The PDK used here is ASAP7 with modified .lib files: the timing, capacitance and power values were changed, while the .lef, .gds and wire RC files are unchanged. All results below are for the modified .lib, and differ from what the original PDK gives.

--- src/rtl/tl_lamp_driver.sv ---
// Lamp driver for the traffic-light controller: decodes the active-road aspect
// into registered lamp drives, checks the G->Y->R->G protocol, and flashes red on fault.
module tl_lamp_driver #(
  parameter logic [15:0] Y_MIN      = 16'd0,
  parameter logic [15:0] FLASH_HALF = 16'd5
) (
  input  logic        clk,
  input  logic        arstN,
  input  logic [2:0]  tl_signal,
  input  logic [1:0]  index,
  input  logic        fault_clr,
  output logic [11:0] lamp,
  output logic        fault,
  output logic [2:0]  fault_code,
  output logic [1:0]  dbg_state
);

  localparam logic [15:0] HALF_EFF = (FLASH_HALF < 16'd2) ? 16'd1 : FLASH_HALF;
  localparam logic [11:0] ALL_RED  = 12'h924;
  localparam logic [2:0]  SIG_G    = 3'b001;
  localparam logic [2:0]  SIG_Y    = 3'b010;
  localparam logic [2:0]  SIG_R    = 3'b100;

  typedef enum logic [1:0] {
    S_IDLE  = 2'd0,
    S_RUN   = 2'd1,
    S_FAULT = 2'd2
  } state_e;

  state_e      state_q, state_d;
  logic [2:0]  prev_sig_q, prev_sig_d;
  logic [1:0]  prev_idx_q, prev_idx_d;
  logic [15:0] dwell_q, dwell_d;
  logic [11:0] lamp_q, lamp_d;
  logic        fault_q, fault_d;
  logic [2:0]  fault_code_q, fault_code_d;
  logic [15:0] flash_cnt_q, flash_cnt_d;
  logic        flash_on_q, flash_on_d;

  logic        is_onehot;
  logic        r_to_g;
  logic [2:0]  viol_code;
  logic [11:0] run_lamp;

  always_comb begin
    is_onehot = (tl_signal == SIG_G) || (tl_signal == SIG_Y) || (tl_signal == SIG_R);
    r_to_g    = (prev_sig_q == SIG_R) && (tl_signal == SIG_G);
    // Ordered so the lowest-numbered violation wins when several fire together.
    viol_code = 3'd0;
    if (!is_onehot && (tl_signal != 3'b000)) begin
      viol_code = 3'd1;
    end else if (((prev_sig_q == SIG_G) && (tl_signal == SIG_R)) ||
                 ((prev_sig_q == SIG_Y) && (tl_signal == SIG_G)) ||
                 ((prev_sig_q == SIG_R) && (tl_signal == SIG_Y))) begin
      viol_code = 3'd2;
    end else if ((index != prev_idx_q) && !r_to_g) begin
      viol_code = 3'd3;
    end else if ((prev_sig_q == SIG_Y) && (tl_signal == SIG_R) && (dwell_q < Y_MIN)) begin
      viol_code = 3'd4;
    end else if (tl_signal == 3'b000) begin
      viol_code = 3'd5;
    end
  end

  always_comb begin
    run_lamp = ALL_RED;
    for (int r = 0; r < 4; r++) begin
      if (index == r[1:0]) run_lamp[3*r +: 3] = tl_signal;
    end
  end

  // History registers track the raw input stream in every state.
  always_comb begin
    prev_sig_d = tl_signal;
    prev_idx_d = index;
    if (tl_signal != prev_sig_q) begin
      dwell_d = 16'd1;
    end else if (dwell_q != 16'hFFFF) begin
      dwell_d = dwell_q + 16'd1;
    end else begin
      dwell_d = dwell_q;
    end
  end

  always_comb begin
    state_d      = state_q;
    lamp_d       = lamp_q;
    fault_d      = fault_q;
    fault_code_d = fault_code_q;
    flash_cnt_d  = flash_cnt_q;
    flash_on_d   = flash_on_q;
    case (state_q)
      S_IDLE: begin
        lamp_d = ALL_RED;
        if (tl_signal == SIG_G) begin
          state_d = S_RUN;
          lamp_d  = run_lamp;
        end
      end
      S_RUN: begin
        if (viol_code != 3'd0) begin
          state_d      = S_FAULT;
          fault_d      = 1'b1;
          fault_code_d = viol_code;
          flash_cnt_d  = 16'd0;
          flash_on_d   = 1'b1;
          lamp_d       = ALL_RED;
        end else begin
          lamp_d = run_lamp;
        end
      end
      S_FAULT: begin
        if (fault_clr) begin
          state_d      = S_IDLE;
          fault_d      = 1'b0;
          fault_code_d = 3'd0;
          flash_cnt_d  = 16'd0;
          flash_on_d   = 1'b0;
          lamp_d       = ALL_RED;
        end else begin
          if (flash_cnt_q == HALF_EFF - 16'd1) begin
            flash_cnt_d = 16'd0;
            flash_on_d  = !flash_on_q;
          end else begin
            flash_cnt_d = flash_cnt_q + 16'd1;
          end
          lamp_d = flash_on_d ? ALL_RED : 12'h000;
        end
      end
      default: begin
        state_d = S_IDLE;
        lamp_d  = ALL_RED;
      end
    endcase
  end

  always_ff @(posedge clk or negedge arstN) begin
    if (!arstN) begin
      state_q      <= S_IDLE;
      prev_sig_q   <= 3'b000;
      prev_idx_q   <= 2'd0;
      dwell_q      <= 16'd0;
      lamp_q       <= ALL_RED;
      fault_q      <= 1'b0;
      fault_code_q <= 3'd0;
      flash_cnt_q  <= 16'd0;
      flash_on_q   <= 1'b0;
    end else begin
      state_q      <= state_d;
      prev_sig_q   <= prev_sig_d;
      prev_idx_q   <= prev_idx_d;
      dwell_q      <= dwell_d;
      lamp_q       <= lamp_d;
      fault_q      <= fault_d;
      fault_code_q <= fault_code_d;
      flash_cnt_q  <= flash_cnt_d;
      flash_on_q   <= flash_on_d;
    end
  end

  assign lamp       = lamp_q;
  assign fault      = fault_q;
  assign fault_code = fault_code_q;
  assign dbg_state  = state_q;

endmodule

--- config.mk ---
export PLATFORM = asap7
export DESIGN_NAME = tl_lamp_driver
export DESIGN_NICKNAME = d
export VERILOG_FILES = /design/src/rtl/tl_lamp_driver.sv
export SDC_FILE = /design/constraint.sdc
export NUM_CORES = 1
export LEC_CHECK = 0
export BUFFER_PORTS_ARGS = -buffer_cell BUFx2_ASAP7_75t_R
export CAP_MARGIN = 20
export CELL_PAD_IN_SITES_DETAIL_PLACEMENT = 1
export CELL_PAD_IN_SITES_GLOBAL_PLACEMENT = 2
export CORE_ASPECT_RATIO = 0.8
export CORE_MARGIN = 2.5
export CORE_UTILIZATION = 35
export CORNER = WC
export CTS_CLUSTER_DIAMETER = 15
export DETAILED_ROUTE_END_ITERATION = 7
export HOLD_SLACK_MARGIN = 15.0
export PLACE_DENSITY = 0.7
export SLEW_MARGIN = 20
export SYNTH_ARGS = -nofsm -noshare
export SYNTH_HDL_FRONTEND = slang
export SYNTH_SLANG_ARGS = --single-unit
export WC_NLDM_LIB_FILES = /design/modified/asap7sc7p5t_AO_RVT_SS_nldm_211120.lib /design/modified/asap7sc7p5t_INVBUF_RVT_SS_nldm_220122.lib /design/modified/asap7sc7p5t_OA_RVT_SS_nldm_211120.lib /design/modified/asap7sc7p5t_SIMPLE_RVT_SS_nldm_211120.lib /design/modified/asap7sc7p5t_SEQ_RVT_SS_nldm_220123.lib
--- constraint.sdc ---
# times in ps, capacitances in fF
create_clock -name clk -period 930 [get_ports clk]
set_clock_uncertainty 5 [all_clocks]
set_input_delay 46.5 -clock clk [delete_from_list [all_inputs] [get_ports clk]]
set_output_delay 46.5 -clock clk [all_outputs]
set_load 1 [all_outputs]
--- asap7_excerpts/config.mk ---
# Some lines of asap7/config.mk
# A value set with ?= is a default, which the design's own settings replace.
export DONT_USE_CELLS          = *x1p*_ASAP7* *xp*_ASAP7*
export DONT_USE_CELLS          += SDF* ICG*
export IO_PLACER_H             ?= M4
export IO_PLACER_V             ?= M5
export PLACE_DENSITY ?= 0.60
export MIN_ROUTING_LAYER       ?= M2
export MIN_CLK_ROUTING_LAYER   ?= M4
export MAX_ROUTING_LAYER       ?= M7
--- asap7_excerpts/tech.lef ---
# Some lines of asap7/lef/asap7_tech_1x_201209.lef
LAYER M2
  TYPE ROUTING ;
  DIRECTION HORIZONTAL ;
  WIDTH 0.018 ;
  PITCH 0.045 0.036 ;
END M2
LAYER M3
  TYPE ROUTING ;
  DIRECTION VERTICAL ;
  PITCH 0.036 ;
  WIDTH 0.018 ;
END M3
LAYER M4
  TYPE ROUTING ;
  DIRECTION HORIZONTAL ;
  PITCH 0.048 ;
  WIDTH 0.024 ;
END M4
LAYER M5
  TYPE ROUTING ;
  DIRECTION VERTICAL ;
  PITCH 0.048 ;
  WIDTH 0.024 ;
END M5
LAYER M6
  TYPE ROUTING ;
  DIRECTION HORIZONTAL ;
  PITCH 0.064 ;
  WIDTH 0.032 ;
END M6
LAYER M7
  TYPE ROUTING ;
  DIRECTION VERTICAL ;
  PITCH 0.064 ;
  WIDTH 0.032 ;
  TYPE ROUTING ;
  DIRECTION VERTICAL ;
END M7
# Some lines of asap7/lef/asap7sc7p5t_28_R_1x_220121a.lef
SITE asap7sc7p5t
  CLASS CORE ;
  SIZE 0.054 BY 0.270 ;
END asap7sc7p5t
--- asap7_excerpts/setRC.tcl ---
# Some lines of asap7/setRC.tcl
# kohm/um and fF/um, for estimates until the routed wires are extracted.
set_layer_rc -layer M2 -resistance 4.62311E-02 -capacitance 1.84542E-01
set_layer_rc -layer M3 -resistance 3.63251E-02 -capacitance 1.53955E-01
set_layer_rc -layer M4 -resistance 2.03083E-02 -capacitance 1.89434E-01
set_layer_rc -layer M5 -resistance 1.93005E-02 -capacitance 1.71593E-01
set_layer_rc -layer M6 -resistance 1.18619E-02 -capacitance 1.76146E-01
set_layer_rc -layer M7 -resistance 1.25311E-02 -capacitance 1.47030E-01
set_wire_rc -signal -resistance 3.23151E-02 -capacitance 1.73323E-01
set_wire_rc -clock -resistance 5.13971E-02 -capacitance 1.44549E-01
--- asap7_excerpts/modified/cells.lib ---
/* Modified .lib (not the original ASAP7 values) */
/* Excerpt of the modified library that the flow read. It holds, for a selection of cell families,
   the type with the most total area after synthesis (run 1). It also covers part of the worst setup
   path after layout (run 1). Some of that path's arcs have their delay table, with only the index
   points near the path's slews and loads. Of an arc's conditions, only those that set its delay on
   the path are kept. The other tables are samples, cut to their first index points. All files have
   the units and conditions of the first. Other cells, attributes and tables are omitted. */
/* /design/modified/asap7sc7p5t_AO_RVT_SS_nldm_211120.lib (modified) */
library (asap7sc7p5t_AO_RVT_SS_nldm_211120) {
  delay_model : table_lookup;
  capacitive_load_unit (1,ff);
  leakage_power_unit : "1pW";
  time_unit : "1ps";
  voltage_unit : "1V";
  input_threshold_pct_fall : 50;
  input_threshold_pct_rise : 50;
  nom_voltage : 0.63;
  output_threshold_pct_fall : 50;
  output_threshold_pct_rise : 50;
  slew_lower_threshold_pct_fall : 10;
  slew_lower_threshold_pct_rise : 10;
  slew_upper_threshold_pct_fall : 90;
  slew_upper_threshold_pct_rise : 90;
  lu_table_template (delay_template_7x7_x1) {
    variable_1 : input_net_transition;
    variable_2 : total_output_net_capacitance;
  }
  cell (AO21x1_ASAP7_75t_R) {
    area : 0.08748;
    leakage_power () {
      value : 3191.14;
    }
    pin (Y) {
      direction : output;
      function : "(A1 * A2) + (B)";
    }
    pin (A1) {
      direction : input;
      capacitance : 0.493926;
    }
    pin (A2) {
      direction : input;
      capacitance : 0.507122;
    }
    pin (B) {
      direction : input;
      capacitance : 0.507975;
    }
  }
  cell (AOI22x1_ASAP7_75t_R) {
    area : 0.1458;
    pin (Y) {
      direction : output;
      function : "(!A1 * !B1) + (!A1 * !B2) + (!A2 * !B1) + (!A2 * !B2)";
      timing () {
        related_pin : "A2";
        timing_sense : negative_unate;
        timing_type : combinational;
        when : "(A1 * !B1 * B2)";
        cell_rise (delay_template_7x7_x1) {
          index_1 ("20, 40");
          index_2 ("0.72, 1.44");
          values ( \
            "39.975, 49.1216", \
            "50.4192, 60.7669" \
          );
        }
      }
    }
    pin (A1) {
      direction : input;
      capacitance : 0.94815;
    }
    pin (A2) {
      direction : input;
      capacitance : 1.07721;
    }
    pin (B1) {
      direction : input;
      capacitance : 0.865083;
    }
    pin (B2) {
      direction : input;
      capacitance : 0.996816;
    }
  }
}
/* /design/modified/asap7sc7p5t_INVBUF_RVT_SS_nldm_220122.lib (modified) */
library (asap7sc7p5t_INVBUF_RVT_SS_nldm_211120) {
  lu_table_template (delay_template_7x7_x1) {
    variable_1 : input_net_transition;
    variable_2 : total_output_net_capacitance;
  }
  power_lut_template (power_template_7x7_x1) {
    variable_1 : input_transition_time;
    variable_2 : total_output_net_capacitance;
  }
  cell (BUFx2_ASAP7_75t_R) {
    area : 0.0729;
    leakage_power () {
      value : 3149.45;
    }
    pin (Y) {
      direction : output;
      function : "A";
      timing () {
        related_pin : "A";
        timing_sense : positive_unate;
        timing_type : combinational;
        cell_rise (delay_template_7x7_x1) {
          index_1 ("5, 10, 20");
          index_2 ("1.44, 2.88");
          values ( \
            "28.5563, 34.7546", \
            "30.7759, 37.002", \
            "34.9795, 41.1494" \
          );
        }
      }
      internal_power () {
        related_pin : "A";
        rise_power (power_template_7x7_x1) {
          index_1 ("5, 10, 20");
          index_2 ("1.44, 2.88");
          values ( \
            "0.0753137, 0.078744", \
            "0.0742726, 0.077588", \
            "0.0719818, 0.0747912" \
          );
        }
      }
    }
    pin (A) {
      direction : input;
      capacitance : 0.460915;
    }
  }
  cell (INVx1_ASAP7_75t_R) {
    area : 0.04374;
    leakage_power () {
      value : 1096.09;
    }
    pin (Y) {
      direction : output;
      function : "!A";
      timing () {
        related_pin : "A";
        timing_sense : negative_unate;
        timing_type : combinational;
        cell_rise (delay_template_7x7_x1) {
          index_1 ("5, 10, 20");
          index_2 ("0.72, 1.44");
          values ( \
            "11.2277, 16.5243", \
            "13.2272, 18.5604", \
            "17.1873, 22.6325" \
          );
        }
      }
    }
    pin (A) {
      direction : input;
      capacitance : 0.578766;
    }
  }
}
/* /design/modified/asap7sc7p5t_OA_RVT_SS_nldm_211120.lib (modified) */
library (asap7sc7p5t_OA_RVT_SS_nldm_211120) {
  lu_table_template (delay_template_7x7_x1) {
    variable_1 : input_net_transition;
    variable_2 : total_output_net_capacitance;
  }
  power_lut_template (power_template_7x7_x1) {
    variable_1 : input_transition_time;
    variable_2 : total_output_net_capacitance;
  }
  cell (OAI21x1_ASAP7_75t_R) {
    area : 0.11664;
    leakage_power () {
      value : 3932.97;
    }
    pin (Y) {
      direction : output;
      function : "(!A1 * !A2) + (!B)";
      timing () {
        related_pin : "A1";
        timing_sense : negative_unate;
        timing_type : combinational;
        cell_rise (delay_template_7x7_x1) {
          index_1 ("5, 10");
          index_2 ("0.72, 1.44");
          values ( \
            "16.7744, 21.965", \
            "18.3404, 23.5064" \
          );
        }
      }
      internal_power () {
        related_pin : "B";
        when : "(!A1 * A2)";
        rise_power (power_template_7x7_x1) {
          index_1 ("5, 10, 20");
          index_2 ("0.72, 1.44, 2.88");
          values ( \
            "0.197838, 0.200313, 0.202485", \
            "0.194321, 0.196791, 0.200293", \
            "0.189579, 0.192906, 0.19524" \
          );
        }
      }
    }
    pin (A1) {
      direction : input;
      capacitance : 1.16191;
    }
    pin (A2) {
      direction : input;
      capacitance : 0.988035;
    }
    pin (B) {
      direction : input;
      capacitance : 1.31934;
    }
  }
}
/* /design/modified/asap7sc7p5t_SIMPLE_RVT_SS_nldm_211120.lib (modified) */
library (asap7sc7p5t_SIMPLE_RVT_SS_nldm_211120) {
  lu_table_template (delay_template_7x7_x1) {
    variable_1 : input_net_transition;
    variable_2 : total_output_net_capacitance;
  }
  cell (AND3x1_ASAP7_75t_R) {
    area : 0.08748;
    leakage_power () {
      value : 3965.51;
    }
    pin (Y) {
      direction : output;
      function : "(A * B * C)";
      timing () {
        related_pin : "A";
        timing_sense : positive_unate;
        timing_type : combinational;
        cell_rise (delay_template_7x7_x1) {
          index_1 ("5, 10, 20");
          index_2 ("0.72, 1.44, 2.88");
          values ( \
            "40.4537, 47.8129, 60.5799", \
            "41.9808, 49.2965, 62.1", \
            "45.481, 52.8183, 65.6128" \
          );
        }
      }
    }
    pin (A) {
      direction : input;
      capacitance : 0.438934;
    }
    pin (B) {
      direction : input;
      capacitance : 0.408906;
    }
    pin (C) {
      direction : input;
      capacitance : 0.408274;
    }
  }
  cell (MAJx2_ASAP7_75t_R) {
    area : 0.13122;
    leakage_power () {
      value : 5623.46;
    }
    pin (Y) {
      direction : output;
      function : "(A * B) + (A * C) + (B * C)";
      timing () {
        related_pin : "A";
        timing_sense : positive_unate;
        timing_type : combinational;
        cell_rise (delay_template_7x7_x1) {
          index_1 ("5, 10, 20");
          index_2 ("1.44, 2.88");
          values ( \
            "49.1505, 58.2792", \
            "51.5149, 60.6182", \
            "56.4704, 65.5537" \
          );
        }
      }
    }
    pin (A) {
      direction : input;
      capacitance : 0.60035;
    }
    pin (B) {
      direction : input;
      capacitance : 1.12993;
    }
    pin (C) {
      direction : input;
      capacitance : 0.953231;
    }
  }
  cell (NAND2x1_ASAP7_75t_R) {
    area : 0.08748;
    leakage_power () {
      value : 2539.55;
    }
    pin (Y) {
      direction : output;
      function : "(!A) + (!B)";
      timing () {
        related_pin : "A";
        timing_sense : negative_unate;
        timing_type : combinational;
        cell_rise (delay_template_7x7_x1) {
          index_1 ("5, 10");
          index_2 ("0.72, 1.44");
          values ( \
            "19.776, 26.0467", \
            "21.9483, 28.2728" \
          );
        }
      }
    }
    pin (A) {
      direction : input;
      capacitance : 0.897152;
    }
    pin (B) {
      direction : input;
      capacitance : 0.896711;
    }
  }
  cell (NOR2x1_ASAP7_75t_R) {
    area : 0.08748;
    leakage_power () {
      value : 2502.18;
    }
    pin (Y) {
      direction : output;
      function : "(!A * !B)";
      timing () {
        related_pin : "A";
        timing_sense : negative_unate;
        timing_type : combinational;
        cell_rise (delay_template_7x7_x1) {
          index_1 ("5, 10");
          index_2 ("0.72, 1.44");
          values ( \
            "14.363, 19.1526", \
            "16.0441, 20.8692" \
          );
        }
      }
    }
    pin (A) {
      direction : input;
      capacitance : 0.770968;
    }
    pin (B) {
      direction : input;
      capacitance : 0.783636;
    }
  }
  cell (OR3x1_ASAP7_75t_R) {
    area : 0.08748;
    leakage_power () {
      value : 1526.21;
    }
    pin (Y) {
      direction : output;
      function : "(A) + (B) + (C)";
      timing () {
        related_pin : "C";
        timing_sense : positive_unate;
        timing_type : combinational;
        cell_fall (delay_template_7x7_x1) {
          index_1 ("40, 80, 160");
          index_2 ("0.72, 1.44");
          values ( \
            "71.9446, 79.8853", \
            "80.4407, 88.692", \
            "92.0959, 100.914" \
          );
        }
      }
    }
    pin (A) {
      direction : input;
      capacitance : 0.444835;
    }
    pin (B) {
      direction : input;
      capacitance : 0.413831;
    }
    pin (C) {
      direction : input;
      capacitance : 0.414253;
    }
  }
  cell (OR4x2_ASAP7_75t_R) {
    area : 0.11664;
    pin (Y) {
      direction : output;
      function : "(A) + (B) + (C) + (D)";
      timing () {
        related_pin : "A";
        timing_sense : positive_unate;
        timing_type : combinational;
        cell_fall (delay_template_7x7_x1) {
          index_1 ("80, 160, 320");
          index_2 ("2.88, 5.76");
          values ( \
            "128.179, 144.405", \
            "153.562, 170.343", \
            "190.911, 208.043" \
          );
        }
      }
    }
    pin (A) {
      direction : input;
      capacitance : 0.447448;
    }
    pin (B) {
      direction : input;
      capacitance : 0.411292;
    }
    pin (C) {
      direction : input;
      capacitance : 0.409371;
    }
    pin (D) {
      direction : input;
      capacitance : 0.423861;
    }
  }
  cell (TIEHIx1_ASAP7_75t_R) {
    area : 0.04374;
    leakage_power () {
      value : 2.20061;
    }
    pin (H) {
      direction : output;
      function : "1";
    }
  }
  cell (XOR2x2_ASAP7_75t_R) {
    area : 0.16038;
    leakage_power () {
      value : 8755.47;
    }
    pin (Y) {
      direction : output;
      function : "(A * !B) + (!A * B)";
      timing () {
        related_pin : "A";
        timing_sense : positive_unate;
        timing_type : combinational;
        when : "!B";
        cell_rise (delay_template_7x7_x1) {
          index_1 ("5, 10, 20");
          index_2 ("1.44, 2.88");
          values ( \
            "56.694, 67.1731", \
            "59.1939, 69.6505", \
            "63.5003, 73.9566" \
          );
        }
      }
    }
    pin (A) {
      direction : input;
      capacitance : 0.847255;
    }
    pin (B) {
      direction : input;
      capacitance : 0.901156;
    }
  }
}
/* /design/modified/asap7sc7p5t_SEQ_RVT_SS_nldm_220123.lib (modified) */
library (asap7sc7p5t_SEQ_RVT_SS_nldm_220123) {
  lu_table_template (delay_template_7x7) {
    variable_1 : input_net_transition;
    variable_2 : total_output_net_capacitance;
  }
  power_lut_template (passive_power_template_7x1) {
    variable_1 : input_transition_time;
  }
  cell (DFFASRHQNx1_ASAP7_75t_R) {
    area : 0.37908;
    leakage_power () {
      value : 7568.3;
    }
    pin (QN) {
      direction : output;
      function : "IQN";
      timing () {
        related_pin : "CLK";
        timing_sense : non_unate;
        timing_type : rising_edge;
        cell_fall (delay_template_7x7) {
          index_1 ("40, 80");
          index_2 ("0.72, 1.44");
          values ( \
            "178.146, 196.097", \
            "199.296, 217.317" \
          );
        }
      }
    }
    pin (CLK) {
      direction : input;
      capacitance : 0.48172;
      internal_power () {
        when : "(!D * !RESETN * !SETN * !QN)";
        rise_power (passive_power_template_7x1) {
          index_1 ("5, 10");
          values ( \
            "0.184673, 0.183306" \
          );
        }
      }
    }
    pin (D) {
      direction : input;
      capacitance : 0.58587;
    }
    pin (RESETN) {
      direction : input;
      capacitance : 0.781468;
    }
    pin (SETN) {
      direction : input;
      capacitance : 1.13932;
    }
    ff (IQN,IQNN) {
      clear : "!SETN";
      clocked_on : "CLK";
      next_state : "!D";
      preset : "!RESETN";
    }
  }
}
(results with the modified .lib)
**Yosys cells after proc, flatten, opt, wreduce, memory -nomap -nowiden**

Cells that the tools add are included.
Widths: inputs -> output; s select.

- Output and inout port bits: 18
- Register bits: 40
- Logic and storage cells: 79
- Bits of input ports: 8

- Muxes and demuxes: 32
- Reductions and logical operators: 22
- $add $sub $neg: 1
- Equal/unequal tests: 16

Operator list:

| kind | number |
|---|---|
| $mux 12 | 4 |
| $mux 16 | 3 |
| $pmux 12 s3 | 1 |
| $pmux 16 s2 | 1 |
| $mux 3 | 10 |
| $add 16x1->16 const B | 1 |
| $eq 16x3->1 const B | 1 |
| $eq 2x2->1 const B | 3 |
| $eq 3x1->1 const B | 2 |
| $eq 3x2->1 const B | 2 |
| $eq 3x3->1 const B | 2 |
| $logic_and 1x1->1 | 6 |
| $mux 1 | 6 |
| $mux 2 | 3 |
| $ne 2x2->1 const B | 3 |
| $pmux 2 s3 | 1 |
| $pmux 3 s2 | 1 |
| $reduce_and 3->1 | 2 |
| $reduce_bool 3->1 | 2 |
| $eq 2x1->1 const B | 2 |
| $logic_not 2->1 | 2 |
| $logic_or 1x1->1 | 4 |
| $pmux 1 s2 | 2 |
| $logic_not 1->1 | 3 |
| other kinds (4) | 4 |

**Depth between registers and ports, before layout**

Gate-level depths: netlist (run 1).

- Word-level depth: 10
- Gate-level depth with buffers: 8
- Depth with buffers taken out: 6

**Least setup slack after synthesis (run 1)**

OpenSTA, ideal clock, no wires.

- Path type: flip-flop to flip-flop
- From: reg flash_cnt_q[2]
- To: reg flash_cnt_q[15]
- Stages on the path, launching flop included: 7
- Path slack: 60.4 ps
- Data arrival time: 772.3 ps
- Buffers on the path: 1
- Data required time: 832.7 ps
- Setup time: 92.3 ps
- Period minus slack after synthesis: 869.6 ps
- Path through: DFFASRHQNx1 > OR4x2 > OR5x1 > BUFx3 > OR5x1 > OR3x1 > AOI22x1

- Longest elaborated chain between the ends: 4
- Elaborated cells between the ends (all ways): 5
- Classes of those cells: add/sub: 1; eq/ne: 1; mux: 3

Ends and longest elaborated chain:

| item | RTL line | source |
|---|---|---|
| from (decl) | 37 | `logic [15:0] flash_cnt_q, flash_cnt_d;` |
| from (signal assigned) | 156 | `flash_cnt_q <= flash_cnt_d;` |
| $add 16x1->16 / $eq 16x3->1 (equally long branches) | 125, 121 |  |
| $mux 16 * | 121 | `if (flash_cnt_q == HALF_EFF - 16'd1) begin` |
| $mux 16 * | 113 | `if (fault_clr) begin` |
| $pmux 16 s2 * | 92 | `case (state_q)` |

Mark *: on every way between the ends. The rest lies on a longest branch, timed or not.
A chain may end at the register's enable or synchronous reset.

**Final worst setup path (run 1)**

Ends and elaborated chain as after synthesis.

**Cells and area after synthesis (run 1), for the excerpt's cell types**

Instances and area:

| library cell | number | total area (µm²) |
|---|---|---|
| DFFASRHQNx1 | 40 | 15.163 |
| OAI21x1 | 18 | 2.100 |
| BUFx2 | 19 | 1.385 |
| INVx1 | 31 | 1.356 |
| AO21x1 | 15 | 1.312 |
| AND3x1 | 14 | 1.225 |
| NOR2x1 | 11 | 0.962 |
| OR3x1 | 9 | 0.787 |
| XOR2x2 | 3 | 0.481 |
| AOI22x1 | 3 | 0.437 |
| NAND2x1 | 5 | 0.437 |
| OR4x2 | 3 | 0.350 |
| MAJx2 | 1 | 0.131 |
| TIEHIx1 | 1 | 0.044 |
| other types (18) | 60 | 6.721 |
| total | 233 | 32.892 |

**Slew, load and delay along the final worst setup path (run 1)**

Extracted parasitics: loads include the wires, and delays are computed at the effective capacitance, not at the whole load.

- Path type: flip-flop to flip-flop
- Launch clock arrival: 95.7 ps

Arcs:

| library cell | timing arc | edges | wire delay to the input (ps) | slew at the input (ps) | fanout | load capacitance (fF) | cell delay (ps) | arrival at the output (ps) |
|---|---|---|---|---|---|---|---|---|
| DFFASRHQNx1 | CLK to QN | rise to fall | 0.0 | 44.4 | 2 | 1.30 | 194.9 | 290.5 |
| OR4x2 | A to Y | fall to fall | 0.1 | 81.5 | 7 | 5.02 | 140.0 | 430.7 |
| OR5x1 | D to Y | fall to fall | 0.8 | 71.2 | 2 | 1.28 | 123.6 | 555.1 |
| OR5x1 | E to Y | fall to fall | 0.1 | 50.2 | 5 | 3.64 | 145.5 | 700.8 |
| OR3x1 | C to Y | fall to fall | 0.4 | 86.6 | 1 | 1.27 | 87.7 | 788.9 |
| AOI22x1 | A2 to Y | fall to rise | 0.1 | 39.6 | 1 | 0.66 | 49.3 | 838.3 |

- Data arrival time: 838.4 ps
- Data required time: 955.1 ps
- Path slack: 116.7 ps

(results with the modified .lib)
==> results of run 1 <==
-- routing by layer --
| layer | wire [um] | part of all wire (%) |
|---|---|---|
| M2 | 342 | 49 |
| M3 | 299 | 43 |
| M4 | 47 | 6.7 |
| M5 | 12 | 1.7 |
| M6 | 0 | 0 |
| M7 | 0 | 0 |
-- what timing repair did --
item / in CTS / in global routing
hold buffers: 20 / 0
endpoints found under the hold margin: 57 / 0
endpoints found under the setup margin: 0 / 0
-- worst max-delay path: cells and delay by family, from the launching register on --
| kind | cells | cell delay, ps |
|---|---|---|
| flip-flops | 1 | 195 |
| AO/OA/AOI/OAI | 1 | 49 |
| AND/OR/NAND/NOR | 4 | 497 |
-- worst min-delay path by stage --
stage,start,end,slack (ps)
2_1_floorplan,arstN,lamp[11],-41
3_3_place_gp,arstN,lamp[1],28
3_5_place_dp,arstN,lamp[1],28
4_1_cts,tl_signal[0],prev_sig_q[0],18
5_1_grt,tl_signal[0],prev_sig_q[0],19
6_report,tl_signal[0],prev_sig_q[0],20
-- layout make-up --
class	count	area (sq um)	area share, %
tie cells	40	1.75	4.35
clock buffers	7	0.802	2.00
inverters	31	1.36	3.37
well taps	62	1.81	4.50
flip-flops and latches	40	15.2	37.7
multi-input cells	140	14.7	36.6
repair buffers	60	4.59	11.4
-- kinds of logic after synthesis --
logic type	share of synthesized area [%]
AOI/OAI and AO/OA	20.8
xor gates and xnor gates	1.46
adders and majority gates	0.399
buffers and inverters	9.04
DFF	46.1
other	0.133
and+or+nand+nor	22.1
-- cell usage in the layout, fill, tap and decap left out, types with 5 or more instances in the layout --
master / count
TIEHIx1: 40
OR2x2: 5
AO21x1: 15
BUFx4: 5
OA21x2: 15
AND4x1: 7
DFFASRHQNx1: 40
OR3x1: 9
AND5x1: 5
NOR2x1: 11
AND2x2: 6
BUFx3: 15
AND3x1: 14
BUFx2: 45
OAI21x1: 18
INVx1: 31
NAND2x1: 5
-- power groups by stage --
| stage | combinational (mW) | clock [mW] | sequential, mW |
|---|---|---|---|
| final | 0.0258 | 0.0200 | 0.0311 |
| after global routing | 0.0278 | 0.0216 | 0.0314 |
| after CTS | 0.0262 | 0.0205 | 0.0311 |
| after detailed placement | 0.0254 | 0 | 0.0318 |
| after global placement | 0.0250 | 0 | 0.0318 |
| after floorplan | 0.0190 | 0 | 0.0322 |
-- sequential cells by signal, indices dropped and copies added (netlist names) --
| register | flops |
|---|---|
| dbg_state | 2 |
| fault | 1 |
| fault_code | 3 |
| flash_cnt_q | 16 |
| flash_on_q | 1 |
| lamp | 12 |
| prev_idx_q | 2 |
| prev_sig_q | 3 |
==> results.md, run 1 <==
* Die height at 13.7 um
* Die extent in x at 15.8 um
* Root Buffer: BUFx4
* Main area contributors after synthesis: DFFASRHQNx1, OAI21x1, OA21x2
* Die ar. at 217 sq um
* Worst R2R Start: flash_cnt_q[2]
* Yosys Warn Count at 1
* Area delta synth->final at 22.2%
* Final worst-path cycle share at 87.5%
* Via density at 6.11
* Synth cell types at 32
* Most frequent cell after synthesis: DFFASRHQNx1
* Achievable Freq at 1230 MHz
* Endpoints failing setup at 0
* Biggest area consumer among synthesized cells: DFFASRHQNx1
* Placed instance count at 353
* Initial core utilization at 36.4%
* GR Layer Usage M4 at 1.22%
* Total power at 0.0768 mW
* GRT Util Overall at 4.06%
* Syn Area/Cell at 0.141 sq um
* CP max-delay cell: DFFASRHQNx1
* Cts repair resizes at 0
* Wire per inst at 1.84 um
* Worst Tran Pin Value at 193 ps
* Synth Register Bits at 40
* CTS tree: built
* Pin count of the biggest net entering global routing at 33
* Power Density at 1910 nW/um^2
* Worst Hold Path Cells at 3
* Area of the mapped netlist at 32.9 sq um
* Asr flop ratio synth at 100%
* Crit-path cells: OR4x2, OR5x1, OR5x1, OR3x1, AOI22x1
* Unrepaired setup endpoints after global routing: no
* CTS sink cnt at 40
* Worst hold slack at 20.1 ps
* Switch share at 40.6%
* M2 Resource Use GR at 10.9%
* Setup crit start: flash_cnt_q[2]
* Worst Path Arrival at 838 ps
* CP dominant cell by count: OR5x1
* Final WL at 701 um
* Layer with the highest usage: M2
* R2R Setup Slk at 117 ps
* Combinational power share at 33.5%
* Min-delay worst type: input pin to register
* Vias in the first global route at 2134
* Synth top cells by count: DFFASRHQNx1, INVx1, BUFx2
* GP Congestion at 0.542
* Row count at 31
* CTS Buffer Depth at 2
* Post-synth top area share at 46.1%
* Fillers at 600
* GRT M3 Usage at 6.83%
* Post-DP HPWL at 529 um
* Pre-CTS WS at 121 ps
* Slew Limit Fails at 0
* Internal Power at 0.0448 mW
* DRC at 0
* Synth Flop Type: DFFASRHQNx1
* Cells after Synth at 233
* CP Capture Point: flash_cnt_q[15]
* CTS Buf Count at 5
* Core Region at 90.4 sq um
* Setup Buffers After CTS at 0
* Max cap viols at 0
* Reg-to-reg endpoint: flash_cnt_q[15]
* Placed cell areas at 37.9 sq um
* Diode count at 0
* Tmin final at 813 ps
* WS Path Type: register to register
* Seq pwr share at 40.5%
* Final #Nets at 326
* Slew headroom at 39.7%
* Crit-path max FO at 7
* Grt ovf at 0
* H-tree depth at 2
* Final Core Density at 44.5%
* Clk pwr share at 26.0%
* Final hold vios at 0
* I/O pins at 26
* Status: completed
* Fin worst setup slack at 117 ps
* Worst skew pair latency at 96 ps
* Non-filler cells, final at 380
* P_leak at 787 nW
* Vias at 2323
* Drt pass-1 iters at 2
* Register area share after synthesis at 46.1%
* Final Cell Area at 40.2 sq um
* Layout cell share with drive strength beyond 1 at 32.7%
* PortBufs at 25
* First-pass GRT wire length at 1140 um
* Switching Power at 0.0312 mW
* Startpoint Class: register
* Clk slew on worst S/H paths at 44 ps
* Crit-path max cell delay at 195 ps
* Reg2reg path depth at 5
* Number of DRC markers in iteration 0 at 40
* Worst EP required at 955 ps
* Max VDD drop at 0.000921 V
* Antenna Nets Post-Route at 0
* Setup crit end kind: register
* Setup TNS at 0 ps
No activity file was read; power rests on OpenSTA's default activity.
==> run 2, diff against run 1 <==
--- a/config.mk
+++ b/config.mk
@@ -15,2 +15,3 @@
 export CORNER = WC
+export CTS_BUF_LIST = BUFx8_ASAP7_75t_R
 export CTS_CLUSTER_DIAMETER = 15
--- a/constraint.sdc
+++ b/constraint.sdc
@@ -5,2 +5,2 @@
 set_output_delay 46.5 -clock clk [all_outputs]
-set_load 1 [all_outputs]
+set_load 10 [all_outputs]
(results with the modified .lib)
==> results.md, run 2 (synthesis gave the netlist of run 1 again) <==
* PortBufs at 25 (unchanged)
* Cts repair resizes at 0 (unchanged)
* Worst path bufs/invs at 0 (unchanged)
* Worst Hold Path Cells at 3 (unchanged)
* Final hold vios at 0 (unchanged)
* Layout cell share with drive strength beyond 1 at 31.4% (-1.3 points)
* Final #Nets at 320 (-1.8%)
* Slew headroom at 39.6% (-0.077 points)
* CP dominant cell by count: OR5x1
* Endpoints failing setup at 0 (unchanged)
* CTS Buf Count at 5 (unchanged)
* M4 routed wirelength at 44 um (-6.4%)
* Row count at 31 (unchanged)
* Via density at 6.20 (+1.4%)
* Max cap viols at 0 (unchanged)
* Final Cell Area at 39.9 sq um (-0.62%)
* Vias at 2319 (-0.17%)
* Area delta synth->final at 21.4%
* Worst Path Arrival at 814 ps (-25 ps)
* Min-delay worst type: input pin to register
* Die ar. at 217 sq um (unchanged)
* Reg2reg path depth at 5 (unchanged)
* CTS tree: built
* Power Density at 2120 nW/um^2 (+11%)
* Placed cell areas at 37.9 sq um (unchanged)
* Unrepaired setup endpoints after global routing: no
* Crit-path max cell delay at 186 ps (-9 ps)
* Tmin final at 816 ps (+2.39 ps)
* Diode count at 0 (unchanged)
* Antenna Nets Post-Route at 0 (unchanged)
* Clk slew on worst S/H paths at 30 ps (-15 ps)
* M3 routed WL at 292 um (-2.3%)
* Status: completed
* Slew Limit Fails at 0 (unchanged)
* Setup TNS at 0 ps (unchanged)
* Die height at 13.7 um (unchanged)
* Initial core utilization at 36.4% (unchanged)
* Crit-path max FO at 7 (unchanged)
* Setup crit end kind: register
* Reg-to-reg endpoint: flash_cnt_q[15]
* Wire per inst at 1.83 um (-0.86%)
* Root Buffer: BUFx8
* Worst R2R Start: flash_cnt_q[2]
* Worst skew pair latency at 81 ps (-15 ps)
* CP max-delay cell: DFFASRHQNx1
* CTS Buffer Depth at 2 (unchanged)
* Drt pass-1 iters at 2 (unchanged)
* DRC at 0 (unchanged)
* CTS sink cnt at 40 (unchanged)
* Achievable Freq at 1230 MHz (-0.29%)
* Final WL at 684 um (-2.4%)
* Pin count of the biggest net entering global routing at 33 (unchanged)
* Grt ovf at 0 (unchanged)
* Final worst-path cycle share at 87.7% (+0.26 points)
* GP Congestion at 0.542 (unchanged)
* Most frequent cells in the layout: DFFASRHQNx1, TIEHIx1, BUFx2, INVx1, OAI21x1
* H-tree depth at 2 (unchanged)
* Worst Tran Pin Value at 193 ps (+0.248 ps)
* M2 wire length at 333 um (-2.6%)
* P_leak at 784 nW (-0.37%)
* Crit-path cells: OR4x2, OR5x1, OR5x1, OR3x1, AOI22x1
* Die extent in x at 15.8 um (unchanged)
* Worst EP required at 928 ps (-27 ps)
* Number of DRC markers in iteration 0 at 30 (-25%)
* Hold Startpoint: index[1]
* Delay-heaviest family, CP: simple AND/OR/NAND/NOR gates
* WS Path Type: register to register
* Startpoint Class: register
* Largest Register: flash_cnt_q
* GRT Util Overall at 3.98% (-0.080 points)
* First-pass GRT wire length at 1110 um (-1.9%)
* R2R Setup Slk at 114 ps (-2 ps)
* Hold worst-path end: prev_idx_q[1]
* Vias in the first global route at 2129 (-0.23%)
* Total power at 0.0847 mW (+10%)
* I/O pins at 26 (unchanged)
* Max VDD drop at 0.00105 V (+14%)
* Post-DP HPWL at 529 um (unchanged)
* Core Region at 90.4 sq um (unchanged)
* Max FFs per register at 16 (unchanged)
[run 2: changes by cell type in the layout (fill, tap and decap cells not counted)]
cell    previous run  this run
BUFx6f             2         0
INVx2              0         2
BUFx2             45        39
BUFx4              5         0
BUFx8              0         5
[run 2: metrics by stage]
stage          hold WS, ps  cells  util (%)  setup WS, ps
2_1_floorplan        -40.8    272         -          60.4
3_5_place_dp          28.3    353      42.0           121
3_3_place_gp          27.7    351      41.8           133
6_report              27.7    374      44.2           114
5_1_grt               29.0    374      44.2          94.5
4_1_cts               26.6    374      44.2           118
[run 2: timing repair]
item	4_1_cts	5_1_grt
setup buffers	0	0
hold buffers	14	0
hold endpoints to repair	19	0
[run 2: how the worst max path moves through the flow]
stage	from	endpoint	cells after the start	slack (ps)
2_1_floorplan	flash_cnt_q[2]	flash_cnt_q[15]	6	60
3_3_place_gp	prev_sig_q[1]	flash_cnt_q[13]	5	133
3_5_place_dp	flash_cnt_q[2]	flash_cnt_q[15]	5	121
4_1_cts	flash_cnt_q[1]	flash_cnt_q[15]	5	118
5_1_grt	flash_cnt_q[1]	flash_cnt_q[15]	5	94
6_report	flash_cnt_q[2]	flash_cnt_q[15]	5	114
[run 2: area by class of cell]
cell class              count  area, sq um
clock buffers               5        0.875
tie cells                  40         1.75
well taps                  62         1.81
fillers                   595         50.5
inverters                  31         1.36
flip-flops and latches     40         15.2
multi-input cells         140         14.7
repair buffers             54         4.16
clock inverters             2        0.117
[run 2: layer usage]
metal	track usage [%]	part of all wire [%]
M2	10.5	49
M3	6.75	43
M4	1.17	6.4
M5	1.00	1.9
M6	0	0
M7	0	0
[run 2: power by group]
group	switching [mW]	internal, mW	total [mW]
logic	0.0211	0.00980	0.0315
clock network	0.0138	0.00815	0.0220
registers	0.00259	0.0285	0.0313
[run 2: tightest hold or removal path, cell delays in order]
cell   delay, ps
BUFx2         26
BUFx2         44
BUFx2         41
==> run 3, diff against run 2 <==
- ABC_AREA: unset -> 1
- CTS_BUF_LIST: BUFx8_ASAP7_75t_R -> unset
- PLACE_DENSITY: 0.7 -> 0.69
- SETUP_SLACK_MARGIN: unset -> 30.0
(results with the modified .lib)
==> results.md, run 3 <==
* CTS Buffer Depth at 2 (unchanged)
* Grt ovf at 0 (unchanged)
* Drt pass-1 iters at 2 (unchanged)
* Pre-CTS WS at 227 ps (+106 ps)
* Worst EP required at 961 ps (+33 ps)
* Max FFs per register at 16 (unchanged)
* Via density at 5.53 (-11%)
* GP Congestion at 0.537 (-0.94%)
* Final worst-path cycle share at 73.8% (-14 points)
* Startpoint Class: register
* Final WL at 710 um (+3.8%)
* Post-DP HPWL at 563 um (+6.5%)
* Register area share after synthesis at 39.3% (-6.8 points)
* Die ar. at 241 sq um (+11%)
* H-tree depth at 2 (unchanged)
* First-pass GRT wire length at 1180 um (+5.7%)
* Worst Path Arrival at 717 ps (-97 ps)
* Endpoints failing setup at 0 (unchanged)
* P_leak at 909 nW (+16%)
* Fin worst setup slack at 244 ps (+130 ps)
* Yosys Warn Count at 1 (unchanged)
* M2 wire length at 346 um (+3.9%)
* Area delta synth->final at 19.5%
* Synth Flop Type: DFFASRHQNx1
* CTS tree: built
* Antenna Nets Post-Route at 0 (unchanged)
* Cells after Synth at 280 (+20%)
* CTS sink cnt at 40 (unchanged)
* Layout cell share with drive strength beyond 1 at 27.0% (-4.4 points)
* Final #Nets at 378 (+18%)
* Initial core utilization at 36.1% (-0.33 points)
* DRC at 0 (unchanged)
* Area of the mapped netlist at 38.6 sq um (+17%)
* M3 routed WL at 307 um (+5.1%)
* Area occupied by multi-input gates at 19.7 sq um (+34%)
* Unrepaired setup endpoints after global routing: no
* Slew Limit Fails at 0 (unchanged)
* PortBufs at 25 (unchanged)
* Largest Register: flash_cnt_q
* Final hold vios at 0 (unchanged)
* Tmin final at 686 ps (-130 ps)
* Diode count at 0 (unchanged)
* Most frequent cell after synthesis: INVx1
* Core Region at 107 sq um (+18%)
* Synth Register Bits at 40 (unchanged)
* Synth cell types at 30 (-6.3%)
* Wire per inst at 1.62 um (-11%)
* Asr flop ratio synth at 100% (unchanged)
* Syn Area/Cell at 0.138 sq um (-2.3%)
* Row count at 34 (+9.7%)
* Die height at 14.4 um (+5.3%)
* Slew headroom at 37.3% (-2.3 points)
* I/O pins at 26 (unchanged)
* M4 routed wirelength at 40 um (-9.1%)
* Clk slew on worst S/H paths at 46 ps (+16 ps)
* Pin count of the biggest net entering global routing at 28 (-15%)
* Commonest non-fill, non-tap cell in the layout: INVx1
* Root Buffer: BUFx4
* Setup crit end kind: register
* Biggest area consumer among synthesized cells: DFFASRHQNx1
* WS Path Type: register to register
* Die extent in x at 16.7 um (+5.7%)
* Main area contributors after synthesis: DFFASRHQNx1, NOR2x1, NOR3x1
* Most frequent cells in the layout: INVx1, NOR2x1, BUFx2, DFFASRHQNx1, TIEHIx1
* Status: completed
* Post-synth top area share at 39.3% (-6.8 points)
* Worst skew pair latency at 97 ps (+16 ps)
* Power Density at 2020 nW/um^2 (-4.8%)
* Max VDD drop at 0.000639 V (-39%)
* Total power at 0.0932 mW (+10%)
* Number of DRC markers in iteration 0 at 29 (-3.3%)
* Achievable Freq at 1460 MHz (+19%)
* Vias at 2424 (+4.5%)
* Fillers at 707 (+19%)
* Setup TNS at 0 ps (unchanged)
* Max cap viols at 0 (unchanged)
* Register area at 15.2 sq um (unchanged)
* Vias in the first global route at 2429 (+14%)
* CTS Buf Count at 5 (unchanged)
* Min-delay worst type: input pin to register
* Crit-path max FO at 7 (unchanged)
* Cts repair resizes at 0 (unchanged)
* Synth top cells by count: INVx1, NOR2x1, DFFASRHQNx1
* Worst Tran Pin Value at 201 ps (+7.51 ps)
* GRT Util Overall at 3.75% (-0.23 points)
==> run 3: cell types whose count changed in the layout (fill, tap and decap cells not counted), moves of 11 or more <==
cell,change
NOR3x1,+17
AO21x1,-11
NOR2x1,+39
OA21x2,-11
NAND2x1,+15
INVx1,+23
BUFx3,-12
==> run 3: power by group <==
part	internal (mW)	leakage, nW	switching [mW]	total [mW]
registers	0.0293	160	0.00361	0.0331
clock network	0.00888	32.7	0.0140	0.0229
logic	0.00889	717	0.0276	0.0372
==> run 3: repair_timing <==
| item | 4_1_cts | 5_1_grt |
|---|---|---|
| hold endpoints to repair | 46 | 0 |
| hold buffers | 20 | 0 |
| setup buffers | 0 | 0 |
==> run 3: path summary, 6_finish.rpt <==
check	from	to	slack [ps]	depth (start not counted)
worst max-delay path	flash_cnt_q[0]	flash_cnt_q[11]	244	8
worst min-delay path	fault_clr	flash_cnt_q[12]	18	5
worst max register to register	flash_cnt_q[0]	flash_cnt_q[11]	244	8
worst min register to register	fault	fault	153	1
max in group asynchronous	arstN	lamp[2]	779	5
min in group asynchronous	arstN	lamp[7]	20	5
==> run 3: per-layer routing <==
layer	up-vias	part of all wire, %	track usage, %
M3	57	43	6.61
M5	0	2.3	0.931
M2	1357	49	9.29
M6	0	0	0
M4	16	5.6	1.52
M1	994	-	-
M7	-	0	0
==> run 3: cell type report <==
class	count	area share (%)
inverter	63	6.51
tie	40	3.79
multi-input combinational	172	42.6
tap	68	4.30
timing repair buffer	48	7.68
clock buffer	7	2.24
sequential	40	32.9
==> run 3: stage by stage <==
| step | util (%) | hold WS [ps] | instances | area (sq um) |
|---|---|---|---|---|
| 2_1_floorplan | - | -40.8 | 319 | 40.3 |
| 3_3_place_gp | 40.6 | 35.7 | 409 | 43.5 |
| 3_5_place_dp | 40.6 | 36.3 | 409 | 43.5 |
| 4_1_cts | 42.9 | 16.5 | 436 | 46.0 |
| 5_1_grt | 43.1 | 17.3 | 438 | 46.1 |
| 6_report | 43.1 | 18.3 | 438 | 46.1 |
==> run 3: worst max-delay path, stage by stage, from the launching register on <==
cell	delay [ps]
DFFASRHQNx1	243
NOR2x2	49
NAND2x1	70
NOR3x2	54
NAND2x1	72
NOR2x1	51
NOR2x1	32
OAI21x1	25
OAI21x1	20
==> run 3: kinds of logic after synthesis <==
kind of cell	after synthesis	synth area share, %
compound gates	39	12.0
xor+xnor	6	2.49
fa+ha+maj	1	0.340
buf+inv	67	9.67
flops	40	39.3
other cells	1	0.113
simple gates	126	36.1
